**src/rtl/axil_pkg.sv**
```systemverilog
// Shared types, response codes and the byte-strobe mask helper for the AXI4-Lite write controller.
package axil_pkg;

  typedef enum logic [2:0] {
    ST_IDLE,
    ST_HAVE_ADDR,
    ST_HAVE_DATA,
    ST_WRITE,
    ST_RESP
  } wr_state_t;

  localparam logic [1:0] RESP_OKAY   = 2'b00;
  localparam logic [1:0] RESP_SLVERR = 2'b10;

  // Widest data bus the mask helper serves; callers zero-extend and truncate around it.
  localparam int unsigned AXIL_MAX_DW = 256;
  localparam int unsigned AXIL_MAX_SW = AXIL_MAX_DW / 8;

  function automatic logic [AXIL_MAX_DW-1:0] strb_mask(input logic [AXIL_MAX_DW-1:0] data,
                                                      input logic [AXIL_MAX_SW-1:0] strb);
    logic [AXIL_MAX_DW-1:0] m;
    m = '0;
    for (int i = 0; i < int'(AXIL_MAX_SW); i++) begin
      if (strb[i]) m[i*8 +: 8] = data[i*8 +: 8];
    end
    return m;
  endfunction

endpackage

```
**src/rtl/axil_chan_hold.sv**
```systemverilog
// One-entry holding register with a full flag; captures a channel payload on load, empties on clear.
module axil_chan_hold #(
  parameter int unsigned W = 8
) (
  input  logic         CLK,
  input  logic         RST,
  input  logic         load,
  input  logic         clear,
  input  logic [W-1:0] d,
  output logic [W-1:0] q,
  output logic         full
);

  always_ff @(posedge CLK) begin
    if (RST) begin
      q    <= '0;
      full <= 1'b0;
    end else if (clear) begin
      full <= 1'b0;
    end else if (load) begin
      q    <= d;
      full <= 1'b1;
    end
  end

endmodule

```
**src/rtl/axil_wr_ctrl.sv**
```systemverilog
// AXI4-Lite write-channel controller: joins AW and W in any order, issues one masked memory write, returns B.
// Optional word-index range check (SLVERR) is enabled by defining AXIL_WR_RANGE_CHK_EN.
module axil_wr_ctrl
  import axil_pkg::*;
#(
  parameter int unsigned ADDR_WIDTH = 6,
  parameter int unsigned DATA_WIDTH = 32,
  parameter int unsigned MEM_DEPTH  = 12
) (
  input  logic                                          CLK,
  input  logic                                          RST,
  input  logic [ADDR_WIDTH-1:0]                         AWADDR,
  input  logic                                          AWVALID,
  output logic                                          AWREADY,
  input  logic [DATA_WIDTH-1:0]                         WDATA,
  input  logic [DATA_WIDTH/8-1:0]                       WSTRB,
  input  logic                                          WVALID,
  output logic                                          WREADY,
  output logic                                          BVALID,
  output logic [1:0]                                    BRESP,
  input  logic                                          BREADY,
  output logic                                          wr_en,
  output logic [ADDR_WIDTH-$clog2(DATA_WIDTH/8)-1:0]    wr_addr,
  output logic [DATA_WIDTH-1:0]                         wr_data_masked,
  output logic [DATA_WIDTH/8-1:0]                       wr_strb
);

  localparam int unsigned STRB_W = DATA_WIDTH / 8;
  localparam int unsigned OFS    = $clog2(STRB_W);
  localparam int unsigned IDX_W  = ADDR_WIDTH - OFS;

`ifdef AXIL_WR_RANGE_CHK_EN
  localparam bit RANGE_CHK = 1'b1;
`else
  localparam bit RANGE_CHK = 1'b0;
`endif

  wr_state_t state_q, state_d;

  logic              aw_hs, w_hs;
  logic              aw_full, w_full, hold_clr;
  logic              have_aw, have_w, addr_err;
  logic [IDX_W-1:0]  aw_idx_q, sel_idx;
  logic [DATA_WIDTH-1:0] w_data_q, sel_data;
  logic [STRB_W-1:0] w_strb_q, sel_strb;

  logic              awready_d, wready_d, bvalid_d, wr_en_d;
  logic [1:0]        bresp_d;
  logic [IDX_W-1:0]  wr_addr_d;
  logic [DATA_WIDTH-1:0] wr_data_d;
  logic [STRB_W-1:0] wr_strb_d;

  assign aw_hs = AWVALID && AWREADY;
  assign w_hs  = WVALID && WREADY;

  // Low address bits only pick a byte lane and are deliberately ignored.
  if (OFS > 0) begin : g_lsb
    logic unused_addr_lsb;
    assign unused_addr_lsb = ^AWADDR[OFS-1:0];
  end

  axil_chan_hold #(.W(IDX_W)) u_aw_hold (
    .CLK   (CLK),
    .RST   (RST),
    .load  (aw_hs),
    .clear (hold_clr),
    .d     (AWADDR[ADDR_WIDTH-1:OFS]),
    .q     (aw_idx_q),
    .full  (aw_full)
  );

  axil_chan_hold #(.W(DATA_WIDTH + STRB_W)) u_w_hold (
    .CLK   (CLK),
    .RST   (RST),
    .load  (w_hs),
    .clear (hold_clr),
    .d     ({WDATA, WSTRB}),
    .q     ({w_data_q, w_strb_q}),
    .full  (w_full)
  );

  // The completing beat may still be on the bus, so prefer held values and fall back to live inputs.
  assign sel_idx  = aw_full ? aw_idx_q : AWADDR[ADDR_WIDTH-1:OFS];
  assign sel_data = w_full  ? w_data_q : WDATA;
  assign sel_strb = w_full  ? w_strb_q : WSTRB;
  assign have_aw  = aw_full || aw_hs;
  assign have_w   = w_full || w_hs;
  assign addr_err = RANGE_CHK && (32'(sel_idx) >= MEM_DEPTH);

  // Next state and next registered output values.
  always_comb begin
    state_d   = state_q;
    bresp_d   = BRESP;
    wr_en_d   = 1'b0;
    wr_addr_d = wr_addr;
    wr_data_d = wr_data_masked;
    wr_strb_d = wr_strb;
    hold_clr  = 1'b0;

    unique case (state_q)
      ST_IDLE, ST_HAVE_ADDR, ST_HAVE_DATA: begin
        if (have_aw && have_w) begin
          state_d = ST_WRITE;
          bresp_d = addr_err ? RESP_SLVERR : RESP_OKAY;
          if (!addr_err) begin
            wr_en_d   = 1'b1;
            wr_addr_d = sel_idx;
            wr_data_d = DATA_WIDTH'(strb_mask(AXIL_MAX_DW'(sel_data), AXIL_MAX_SW'(sel_strb)));
            wr_strb_d = sel_strb;
          end
        end else if (have_aw) begin
          state_d = ST_HAVE_ADDR;
        end else if (have_w) begin
          state_d = ST_HAVE_DATA;
        end else begin
          state_d = ST_IDLE;
        end
      end
      ST_WRITE: begin
        state_d  = ST_RESP;
        hold_clr = 1'b1;
      end
      ST_RESP: begin
        if (BVALID && BREADY) state_d = ST_IDLE;
      end
      default: state_d = ST_IDLE;
    endcase

    awready_d = (state_d == ST_IDLE) || (state_d == ST_HAVE_DATA);
    wready_d  = (state_d == ST_IDLE) || (state_d == ST_HAVE_ADDR);
    bvalid_d  = (state_d == ST_RESP);
  end

  always_ff @(posedge CLK) begin
    if (RST) begin
      state_q        <= ST_IDLE;
      AWREADY        <= 1'b0;
      WREADY         <= 1'b0;
      BVALID         <= 1'b0;
      BRESP          <= RESP_OKAY;
      wr_en          <= 1'b0;
      wr_addr        <= '0;
      wr_data_masked <= '0;
      wr_strb        <= '0;
    end else begin
      state_q        <= state_d;
      AWREADY        <= awready_d;
      WREADY         <= wready_d;
      BVALID         <= bvalid_d;
      BRESP          <= bresp_d;
      wr_en          <= wr_en_d;
      wr_addr        <= wr_addr_d;
      wr_data_masked <= wr_data_d;
      wr_strb        <= wr_strb_d;
    end
  end

endmodule

```
**config.mk**
```make
export PLATFORM = ihp-sg13g2
export DESIGN_NAME = axil_wr_ctrl
export DESIGN_NICKNAME = d
export VERILOG_FILES = /design/src/rtl/axil_pkg.sv /design/src/rtl/axil_chan_hold.sv /design/src/rtl/axil_wr_ctrl.sv
export SDC_FILE = /design/constraint.sdc
export NUM_CORES = 1
export LEC_CHECK = 0
export ABC_AREA = 1
export BUFFER_PORTS_ARGS = -buffer_cell sg13g2_buf_4
export CORE_MARGIN = 20
export CORE_UTILIZATION = 40
export CTS_CLUSTER_SIZE = 5
export DETAILED_ROUTE_END_ITERATION = 6
export PLACE_DENSITY_LB_ADDON = 0.25
export SLEW_MARGIN = 20
export SYNTH_ARGS = -nofsm -noshare
export SYNTH_HDL_FRONTEND = slang
export SYNTH_SLANG_ARGS = --single-unit
```
**constraint.sdc**
```tcl
create_clock -name CLK -period 0.9 [get_ports CLK]
set_input_delay 0.135 -clock CLK [delete_from_list [all_inputs] [get_ports CLK]]
set_output_delay 0.135 -clock CLK [all_outputs]
set_load 0.05 [all_outputs]
```
==> flow_summary.toml, run 1 <==
[logic_synthesis]
yosysTopAreaCell = "dfrbpq_1"
synth_area_sq_mm = 0.00824
syn_inst = 554
seq_area_frac_synth_pct = 52.3
ys_top_cells_by_area = "dfrbpq_1 (52%), nand2_1 (13%), o21ai_1 (7.9%)"
synth_seq_cells = 88
avgSynthCellArea_sq_um = 14.9
yosys_warnings = 1
ys_types = 20
synth_top_area_share_pct = 52.3

[power_and_ir_drop]
irDropWorstVdd_uv = 41100
power_density_mw_per_mm2 = 953
p_leak_uw = 0.588

[sta]
slew-limit-headroom_pct = 93.2
finalCritPeriodShare_pct = 107
setup_viol = 70
fin_crit_ns = 0.966
hold_viol = 0
clock_skew_ns = 0.00559
maxSlewViolCount = 0
drv_fanout = 1
setup_slack_ns = -0.0663
rsz0062_at_grt = "true"
tightest_slew_ns = 0.172
max_freq_ghz = 1.03

[clock_network]
clk_latency_ns = 0.30
cts_tree = "built"
clkTransAtPathRegs_ns = 0.03
numCtsBuffers = 17
clock_sinks = 88
cts.path.max_buffers = 2
cts-root-buf = "buf_8"
htreeDepth = 4

[setup_path]
rr_endpoint = "wr_data_masked[28]"
ff2ff_path_depth = 9
path_class = "reg -> reg"
cp.arrival_ns = 1.15
reg2reg_from = "WREADY"
cp.required_ns = 1.08
end_kind = "flip-flop"
r2r_slack_ns = -0.07
startpoint_type = "flip-flop"
crit_fanout = 8

[min_path]
hp-start = "WDATA[9]"
hold_depth = 3
hold_class = "in -> reg"
whs_endpoint = "u_w_hold.q[13]"

[global_route]
grt-ovfl-total = 0
grt_pass1_vias = 4193
grt.total_usage_pct = 6.75
grt_max_degree = 17
grt_pass1_wl_mm = 26.0
antenna_found_initial = 0

[detailed_routing]
drt-total-wl_mm = 16.2
routed_via_density = 4.80
wl_per_cell_um = 19.8
drt_iter0_markers = 167
via_count = 3923
first_pass_iters = 4
drc_errors = 0
drtAntennaViolNets = 0

[floorplan]
io_pins = 93
die_w_um = 184
die-area_sq_mm = 0.0337
die_h_um = 184
tap_cells = 0
row_count = 37
core_sq_mm = 0.0200
start_util_pct = 41.2

[placed_design]
portBuffers = 88
dp_slack_ns = -0.0876
dpl.hpwl_mm = 12.5
place_congestion = 0.502
dp_cells = 768

[final_layout]
post_route_cells_drive_above_1_share_pct = 25.7
antennaDiodeCount = 0
syn_to_final_growth_pct = 48.5
fill_cells = 1050
final_cell_mix = "nand2_1 (129), buf_4 (91), tiehi (88), dfrbpq_1 (82), o21ai_1 (72)"
regArea_sq_mm = 0.00432
stdcell_count = 817
final_common_cell = "nand2_1"
nNetsFinal = 851
multi_input_area_sq_mm = 0.00325

[flow_run]
cap_violations = 0

[run_status]
outcome = "finished, violations left"
violations = "fanout limit, setup timing"
per-stage QoR:
| step | utilization [%] | total power, uW | setup TNS, ns | hold slack (ns) | cell area (sq um) |
|---|---|---|---|---|---|
| floorplan | - | 6820 | -0.838 | 0.266 | 8960 |
| global placement | 53.6 | 7420 | -1.62 | 0.276 | 10700 |
| detailed placement | 53.6 | 7460 | -3.50 | 0.279 | 10700 |
| CTS | 59.8 | 11700 | -1.57 | 0.0193 | 12000 |
| global route | 61.2 | 12100 | -8.53 | 0.0207 | 12200 |
| finish | 61.2 | 11700 | -2.59 | 0.0410 | 12200 |
synthesized netlist by cell type:
master    instances
nor3_1            4
inv_1            48
buf_4            11
buf_8             6
nor2_1            9
buf_1             8
nand3_1           2
tiehi             1
nor2b_2           1
nor2b_1          44
o21ai_1          72
inv_4             1
nand2b_1         44
buf_2            14
a21oi_1          45
tielo             1
a21oi_2           5
dfrbpq_1         88
nand2_2           2
nand2_1         148
kinds of logic after synthesis:
| family | after synthesis | synth area share, % |
|---|---|---|
| other cells | 2 | 0.176 |
| compound gates | 122 | 13.8 |
| flops | 88 | 52.3 |
| simple gates | 254 | 24.6 |
| buf+inv | 88 | 9.20 |
per-layer routing:
| metal | global-route usage [%] | wire length, um | vias to the layer above | share of wire (%) |
|---|---|---|---|---|
| Metal1 | - | - | 2232 | - |
| Metal2 | 18.0 | 9480 | 1668 | 59 |
| Metal3 | 9.99 | 6600 | 23 | 41 |
| Metal4 | 0 | 83 | 0 | 0.51 |
| Metal5 | 0 | 0 | - | 0 |
report_power, final:
part / switching [uW] / internal [uW] / total, uW
Combinational: 936 / 902 / 1840
Sequential: 82.1 / 5700 / 5780
Clock: 1270 / 2770 / 4040
registers in the layout, indices dropped and copies added (netlist names):
| name | flops |
|---|---|
| AWREADY | 1 |
| BVALID | 1 |
| WREADY | 1 |
| state_q | 2 |
| u_aw_hold.full | 1 |
| u_aw_hold.q | 4 |
| u_w_hold.full | 1 |
| u_w_hold.q | 36 |
| wr_addr | 4 |
| wr_data_masked | 32 |
| wr_en | 1 |
| wr_strb | 4 |
final cells by class:
| type | instances | area share, % |
|---|---|---|
| Tie cell | 90 | 5.34 |
| Clock inverter | 8 | 0.356 |
| Sequential cell | 88 | 35.3 |
| Multi-Input combinational cell | 376 | 26.5 |
| Clock buffer | 24 | 6.54 |
| Inverter | 49 | 2.24 |
| Timing Repair Buffer | 182 | 23.7 |
critical path, cell delays in order, from the launching register on:
cell      delay, ns
dfrbpq_2       0.19
nand2_2        0.06
nand2_2        0.06
nand2_2        0.07
nor2b_2        0.14
buf_2          0.13
buf_8          0.09
nand2_2        0.06
nand2_2        0.04
nor2b_2        0.03
how the worst max path moves through the flow:
stage	startpoint	slack, ns	to
floorplan	BVALID	-0.02	u_w_hold.q[10]
detailed placement	BVALID	-0.09	u_w_hold.q[20]
CTS	state_q[1]	-0.06	wr_data_masked[0]
global placement	u_w_hold.full	-0.05	wr_data_masked[18]
global route	WREADY	-0.17	wr_data_masked[23]
finish	WREADY	-0.07	wr_data_masked[28]
repair_timing:
action	CTS	global route
hold buffers	2	0
hold endpoints to repair	5	0
pin swaps	3	4
resized for setup	33	28
setup buffers	10	8
endpoints found under the setup margin	72	81
No activity file was read; power rests on OpenSTA's default activity.
==> run 2, diff against run 1 <==
--- a/config.mk
+++ b/config.mk
@@ -6,7 +6,7 @@
 export NUM_CORES = 1
 export LEC_CHECK = 0
 export ABC_AREA = 1
-export BUFFER_PORTS_ARGS = -buffer_cell sg13g2_buf_4
+export BUFFER_PORTS_ARGS = -buffer_cell sg13g2_buf_2
 export CORE_MARGIN = 20
 export CORE_UTILIZATION = 40
 export CTS_CLUSTER_SIZE = 5
==> run 2 against run 1 <==
Against the previous run:
- the flow still finishes with violations (fanout limit, setup timing)
- die area unchanged
- clock-buffer cell count decreased by 2
- cell count grew 0.37%
- critical path depth stayed put
- total power hardly changed
- critical endpoint is now wr_data_masked[5]
==> flow_summary.toml, run 2 (synthesized netlist as in run 1, its figures left out) <==
[run_status]
outcome = "finished, violations left"
violations = "fanout limit, setup timing"

[power_and_ir_drop]
report.power.total_uw = 11700
p_leak_uw = 0.591
power_density_mw_per_mm2 = 967
irDropWorstVdd_uv = 24000

[min_path]
hold_class = "in -> reg"
whs_endpoint = "u_w_hold.q[17]"
hold_depth = 3
hp-start = "WDATA[13]"

[final_layout]
final_common_cell = "nand2_1"
reg_top3 = "u_w_hold.q (36), wr_data_masked (32)"
multi_input_area_sq_mm = 0.00332
final_cell_mix = "nand2_1 (114), buf_2 (101), tiehi (88), dfrbpq_1 (83), o21ai_1 (72)"
fin_area_sq_mm = 0.0121
antennaDiodeCount = 0
post_route_cells_drive_above_1_share_pct = 27.4
stdcell_count = 820
regArea_sq_mm = 0.00432
syn_to_final_growth_pct = 46.3
fill_cells = 1075
largest_reg_flops = 36
nNetsFinal = 856
largest_register = "u_w_hold.q"

[clock_network]
cts_tree = "built"
clkTransAtPathRegs_ns = 0.03
cts-root-buf = "buf_8"
clock_sinks = 88
clk_latency_ns = 0.30
cts.path.max_buffers = 2
numCtsBuffers = 17
htreeDepth = 4

[global_route]
grt-ovfl-total = 0
grt.total_usage_pct = 6.71
grt_max_degree = 17
antenna_found_initial = 0
grt_pass1_wl_mm = 25.7
grt_pass1_vias = 4170

[setup_path]
startpoint_type = "flip-flop"
rr_endpoint = "wr_data_masked[5]"
ff2ff_path_depth = 9
end_kind = "flip-flop"
cpMaxStageDelayCell = "dfrbpq_2"
cp.arrival_ns = 1.14
path_class = "reg -> reg"
path_cells = "nand2_2, nand2_2, buf_1, nand2_2, nor2b_2, buf_8, buf_16, nand2_1, nor2b_1"
path_common_cell = "nand2_2"
reg2reg_from = "WREADY"
cpPeakStageDelay_ns = 0.19
crit_fanout = 8
r2r_slack_ns = -0.06
cp.required_ns = 1.08

[sta]
fin_crit_ns = 0.964
tightest_slew_ns = 0.171
rsz0062_at_grt = "true"
drv_fanout = 1
maxSlewViolCount = 0
setup_viol = 73
hold_viol = 0
holdWs_ns = 0.0369
max_freq_ghz = 1.04
slew-limit-headroom_pct = 93.2
setup_slack_ns = -0.0643
clock_skew_ns = 0.00536
finalCritPeriodShare_pct = 107

[placed_design]
place_area_sq_mm = 0.0103
place_congestion = 0.499
dp_slack_ns = -0.284
dpl.hpwl_mm = 12.7
dp_cells = 776
portBuffers = 88

[detailed_routing]
drtAntennaViolNets = 0
first_pass_iters = 4
via_count = 4026
drt_iter0_markers = 187
routed_via_density = 4.91
wl_per_cell_um = 20.3
drc_errors = 0
drt-total-wl_mm = 16.7

[floorplan]
start_util_pct = 41.2
tap_cells = 0
die_h_um = 184
die_w_um = 184
core_sq_mm = 0.0200
row_count = 37
die-area_sq_mm = 0.0337
io_pins = 93

[flow_run]
cap_violations = 0
==> run 2: changes by cell type in the layout (fill, tap and decap cells not counted), sizes merged <==
| cell | change |
|---|---|
| dlygate4sd3 | -2 |
| buf | +5 |
==> run 2: worst max path at each step <==
stage / from / end / slack [ns] / cells past startpoint
2_1_floorplan: BVALID / u_w_hold.q[10] / -0.02 / 8
3_3_place_gp: BVALID / u_w_hold.q[18] / -0.05 / 7
3_5_place_dp: u_w_hold.full / wr_data_masked[28] / -0.28 / 10
4_1_cts: WREADY / wr_data_masked[27] / -0.05 / 8
5_1_grt: WREADY / wr_data_masked[3] / -0.17 / 9
6_report: WREADY / wr_data_masked[5] / -0.06 / 9
==> run 2: report_power, final <==
part / internal, uW / switching [uW] / total, uW
sequential: 5700 / 76.8 / 5780
combinational: 887 / 977 / 1860
clock: 2750 / 1270 / 4020
==> run 2: layout make-up <==
cell class / instances / area share, %
tie: 90 / 5.42
sequential: 88 / 35.8
clock buffer: 22 / 6.51
timing repair buffer: 187 / 22.1
multi-input combinational: 376 / 27.5
inverter: 49 / 2.27
clock inverter: 8 / 0.361
==> run 2: what timing repair did <==
item,CTS,global route
setup buffers,5,10
endpoints found under the setup margin,68,78
resized for setup,70,23
hold buffers,0,0
pin swaps,8,8
==> run 2: worst max-delay path, delay by kind of cell, from the launching register on <==
family | cells | cell delay [ns]
flops | 1 | 0.19
buf+inv | 3 | 0.30
simple gates | 6 | 0.37
==> run 2: per-layer routing <==
layer   vias to the layer above  global-route usage, %  routed length, um
Metal1                     2236                      -                  -
Metal2                     1756                   17.6               9700
Metal3                       34                   10.2               6870
Metal4                        0                      0                110
Metal5                        -                      0                  0
==> run 2: metrics by stage <==
step           setup TNS [ns]  utilization (%)
2_1_floorplan          -0.838                -
3_3_place_gp            -1.43             51.5
3_5_place_dp            -6.71             51.6
4_1_cts                 -1.14             58.9
5_1_grt                 -9.34             60.3
6_report                -2.93             60.3
==> run 3, diff against run 2 <==
--- a/config.mk
+++ b/config.mk
@@ -12,6 +12,9 @@
 export CTS_CLUSTER_SIZE = 5
 export DETAILED_ROUTE_END_ITERATION = 6
 export PLACE_DENSITY_LB_ADDON = 0.25
+export RECOVER_POWER = 50
+export SETUP_SLACK_MARGIN = 0.15
+export SKIP_LAST_GASP = 1
 export SLEW_MARGIN = 20
 export SYNTH_ARGS = -nofsm -noshare
 export SYNTH_HDL_FRONTEND = slang
==> run 3 against run 2 <==
Against the previous run:
- total power grew 1.6%
- the flow still finishes with violations (fanout limit, setup timing)
- routed wire length shrank 1.1%
- die area unchanged
- combinational power grew 6%
- design area rose by 4.1%
- global-route usage decreased by 0.085 points
- critical path depth unchanged
==> flow_summary.toml, run 3 (synthesized netlist as in run 1, its figures left out) <==
[final_layout]
syn_to_final_growth_pct = 52.3
largest_register = "u_w_hold.q"
reg_top3 = "u_w_hold.q (36), wr_data_masked (32)"
multi_input_area_sq_mm = 0.00327
final_cell_mix = "nand2_1 (127), tiehi (88), o21ai_1 (72), buf_8 (67), buf_2 (62)"
final_common_cell = "nand2_1"
antennaDiodeCount = 0
fin_area_sq_mm = 0.0126
regArea_sq_mm = 0.00439
fill_cells = 1064
nNetsFinal = 854
largest_reg_flops = 36
post_route_cells_drive_above_1_share_pct = 30.2

[placed_design]
dp_slack_ns = -0.0954
dpl.hpwl_mm = 12.4
place_area_sq_mm = 0.0102
place_congestion = 0.517
portBuffers = 88

[setup_path]
cp.required_ns = 1.06
end_kind = "flip-flop"
cp_num_buf_inv = 5
cpMaxStageDelayCell = "dfrbpq_2"
startpoint_type = "flip-flop"
cpPeakStageDelay_ns = 0.20
crit_fanout = 8
path_cells = "inv_2, nand3_1, nand2b_1, buf_8, buf_8, buf_16, buf_16, o21ai_1, a21oi_1"
crit_family = "buffers and inverters"
cp.arrival_ns = 1.15
path_class = "reg -> reg"

[power_and_ir_drop]
p_leak_uw = 0.576
power_density_mw_per_mm2 = 943
p_int_uw = 9530
combPwrFrac_pct = 16.7
p_sw_share_pct = 19.6
power_frac_clock_pct = 34.0
p_seq_share_pct = 49.3
report.power.total_uw = 11800
p_switching_uw = 2320
irDropWorstVdd_uv = 58200

[detailed_routing]
drtAntennaViolNets = 0
via_count = 3962
drt_iter0_markers = 177
routed_via_density = 4.83
first_pass_iters = 4
drc_errors = 0
wl_per_cell_um = 20.1
drt-total-wl_mm = 16.5

[floorplan]
tap_cells = 0
start_util_pct = 41.2
die_w_um = 184
io_pins = 93
die-area_sq_mm = 0.0337
die_h_um = 184
row_count = 37
core_sq_mm = 0.0200

[flow_run]
cap_violations = 0

[global_route]
grt_pass1_vias = 4139
grt_pass1_wl_mm = 25.5
grt-ovfl-total = 0
antenna_found_initial = 0
grt.total_usage_pct = 6.63
grt_max_degree = 17

[clock_network]
clkTransAtPathRegs_ns = 0.03
cts_tree = "built"
clock_sinks = 88
cts-root-buf = "buf_8"
clk_latency_ns = 0.29
htreeDepth = 4
cts.path.max_buffers = 2
numCtsBuffers = 17

[sta]
tightest_slew_ns = 0.169
slew-limit-headroom_pct = 93.3
hold_viol = 0
finalCritPeriodShare_pct = 110
clock_skew_ns = 0.00411
fin_crit_ns = 0.994
drv_fanout = 1
setup_viol = 59
max_freq_ghz = 1.01
rsz0062_at_grt = "true"
maxSlewViolCount = 0
setup_slack_ns = -0.0939

[run_status]
violations = "fanout limit, setup timing"
outcome = "finished, violations left"

[min_path]
hold_class = "in -> reg"
-- run 3: cell count changes in the layout (fill, tap and decap cells not counted), moves of 7 or more --
cell	delta
buf_8	+30
dfrbpq_1	-38
dfrbpq_2	+38
nand2_1	+13
buf_2	-39
buf_4	+7
nand2_2	-13
-- run 3: layer usage --
layer,up-vias,track usage [%],routed length (um)
Metal1,2238,-,-
Metal5,-,0,0
Metal2,1692,17.7,9660
Metal4,0,0,180
Metal3,32,9.77,6660
-- run 3: repair_timing --
| action | 4_1_cts | 5_1_grt |
|---|---|---|
| endpoints found under the setup margin | 125 | 125 |
| setup buffers | 10 | 10 |
| hold buffers | 0 | 0 |
| resized for setup | 148 | 48 |
| endpoints found under the hold margin | 0 | 0 |
| pin swaps | 2 | 3 |
-- run 3: path summary, 6_finish.rpt --
path | from | depth (start not counted) | slack, ns | to
min reg2reg | u_aw_hold.q[1] | 2 | 0.29 | u_aw_hold.q[1]
min | WDATA[11] | 3 | 0.05 | u_w_hold.q[15]
max reg2reg | BVALID | 9 | -0.09 | u_w_hold.q[34]
max | BVALID | 9 | -0.09 | u_w_hold.q[34]
-- run 3: tightest hold or removal path, cell delays in order --
cell and delay [ns]:
buf_2 0.06, o21ai_1 0.09, a21oi_1 0.03
-- run 3: metrics by stage --
step                hold slack, ns  setup TNS, ns  util (%)  instances
finish                      0.0507          -3.35      62.8        820
global placement             0.276          -1.69      50.9        768
CTS                         0.0326          -3.16      61.2        810
detailed placement           0.284          -3.18      50.9        768
global route                0.0323          -9.04      62.8        820
floorplan                    0.266          -1.00         -        642
-- run 3: final cells by class --
cell class,instances,area share [%]
Clock buffer,24,6.37
Clock inverter,8,0.347
Inverter,49,2.20
Multi-Input combinational cell,376,26.1
Sequential cell,88,34.9
Tie cell,90,5.20
Timing Repair Buffer,185,24.9
-- run 3: power by group through the flow --
stage | clock, uW | sequential [uW] | combinational [uW]
after global placement | 0 | 5820 | 1480
final | 4020 | 5840 | 1980
after floorplan | 0 | 6050 | 790
after detailed placement | 0 | 5820 | 1500
after CTS | 4100 | 5820 | 1880
after global routing | 4250 | 5860 | 2140
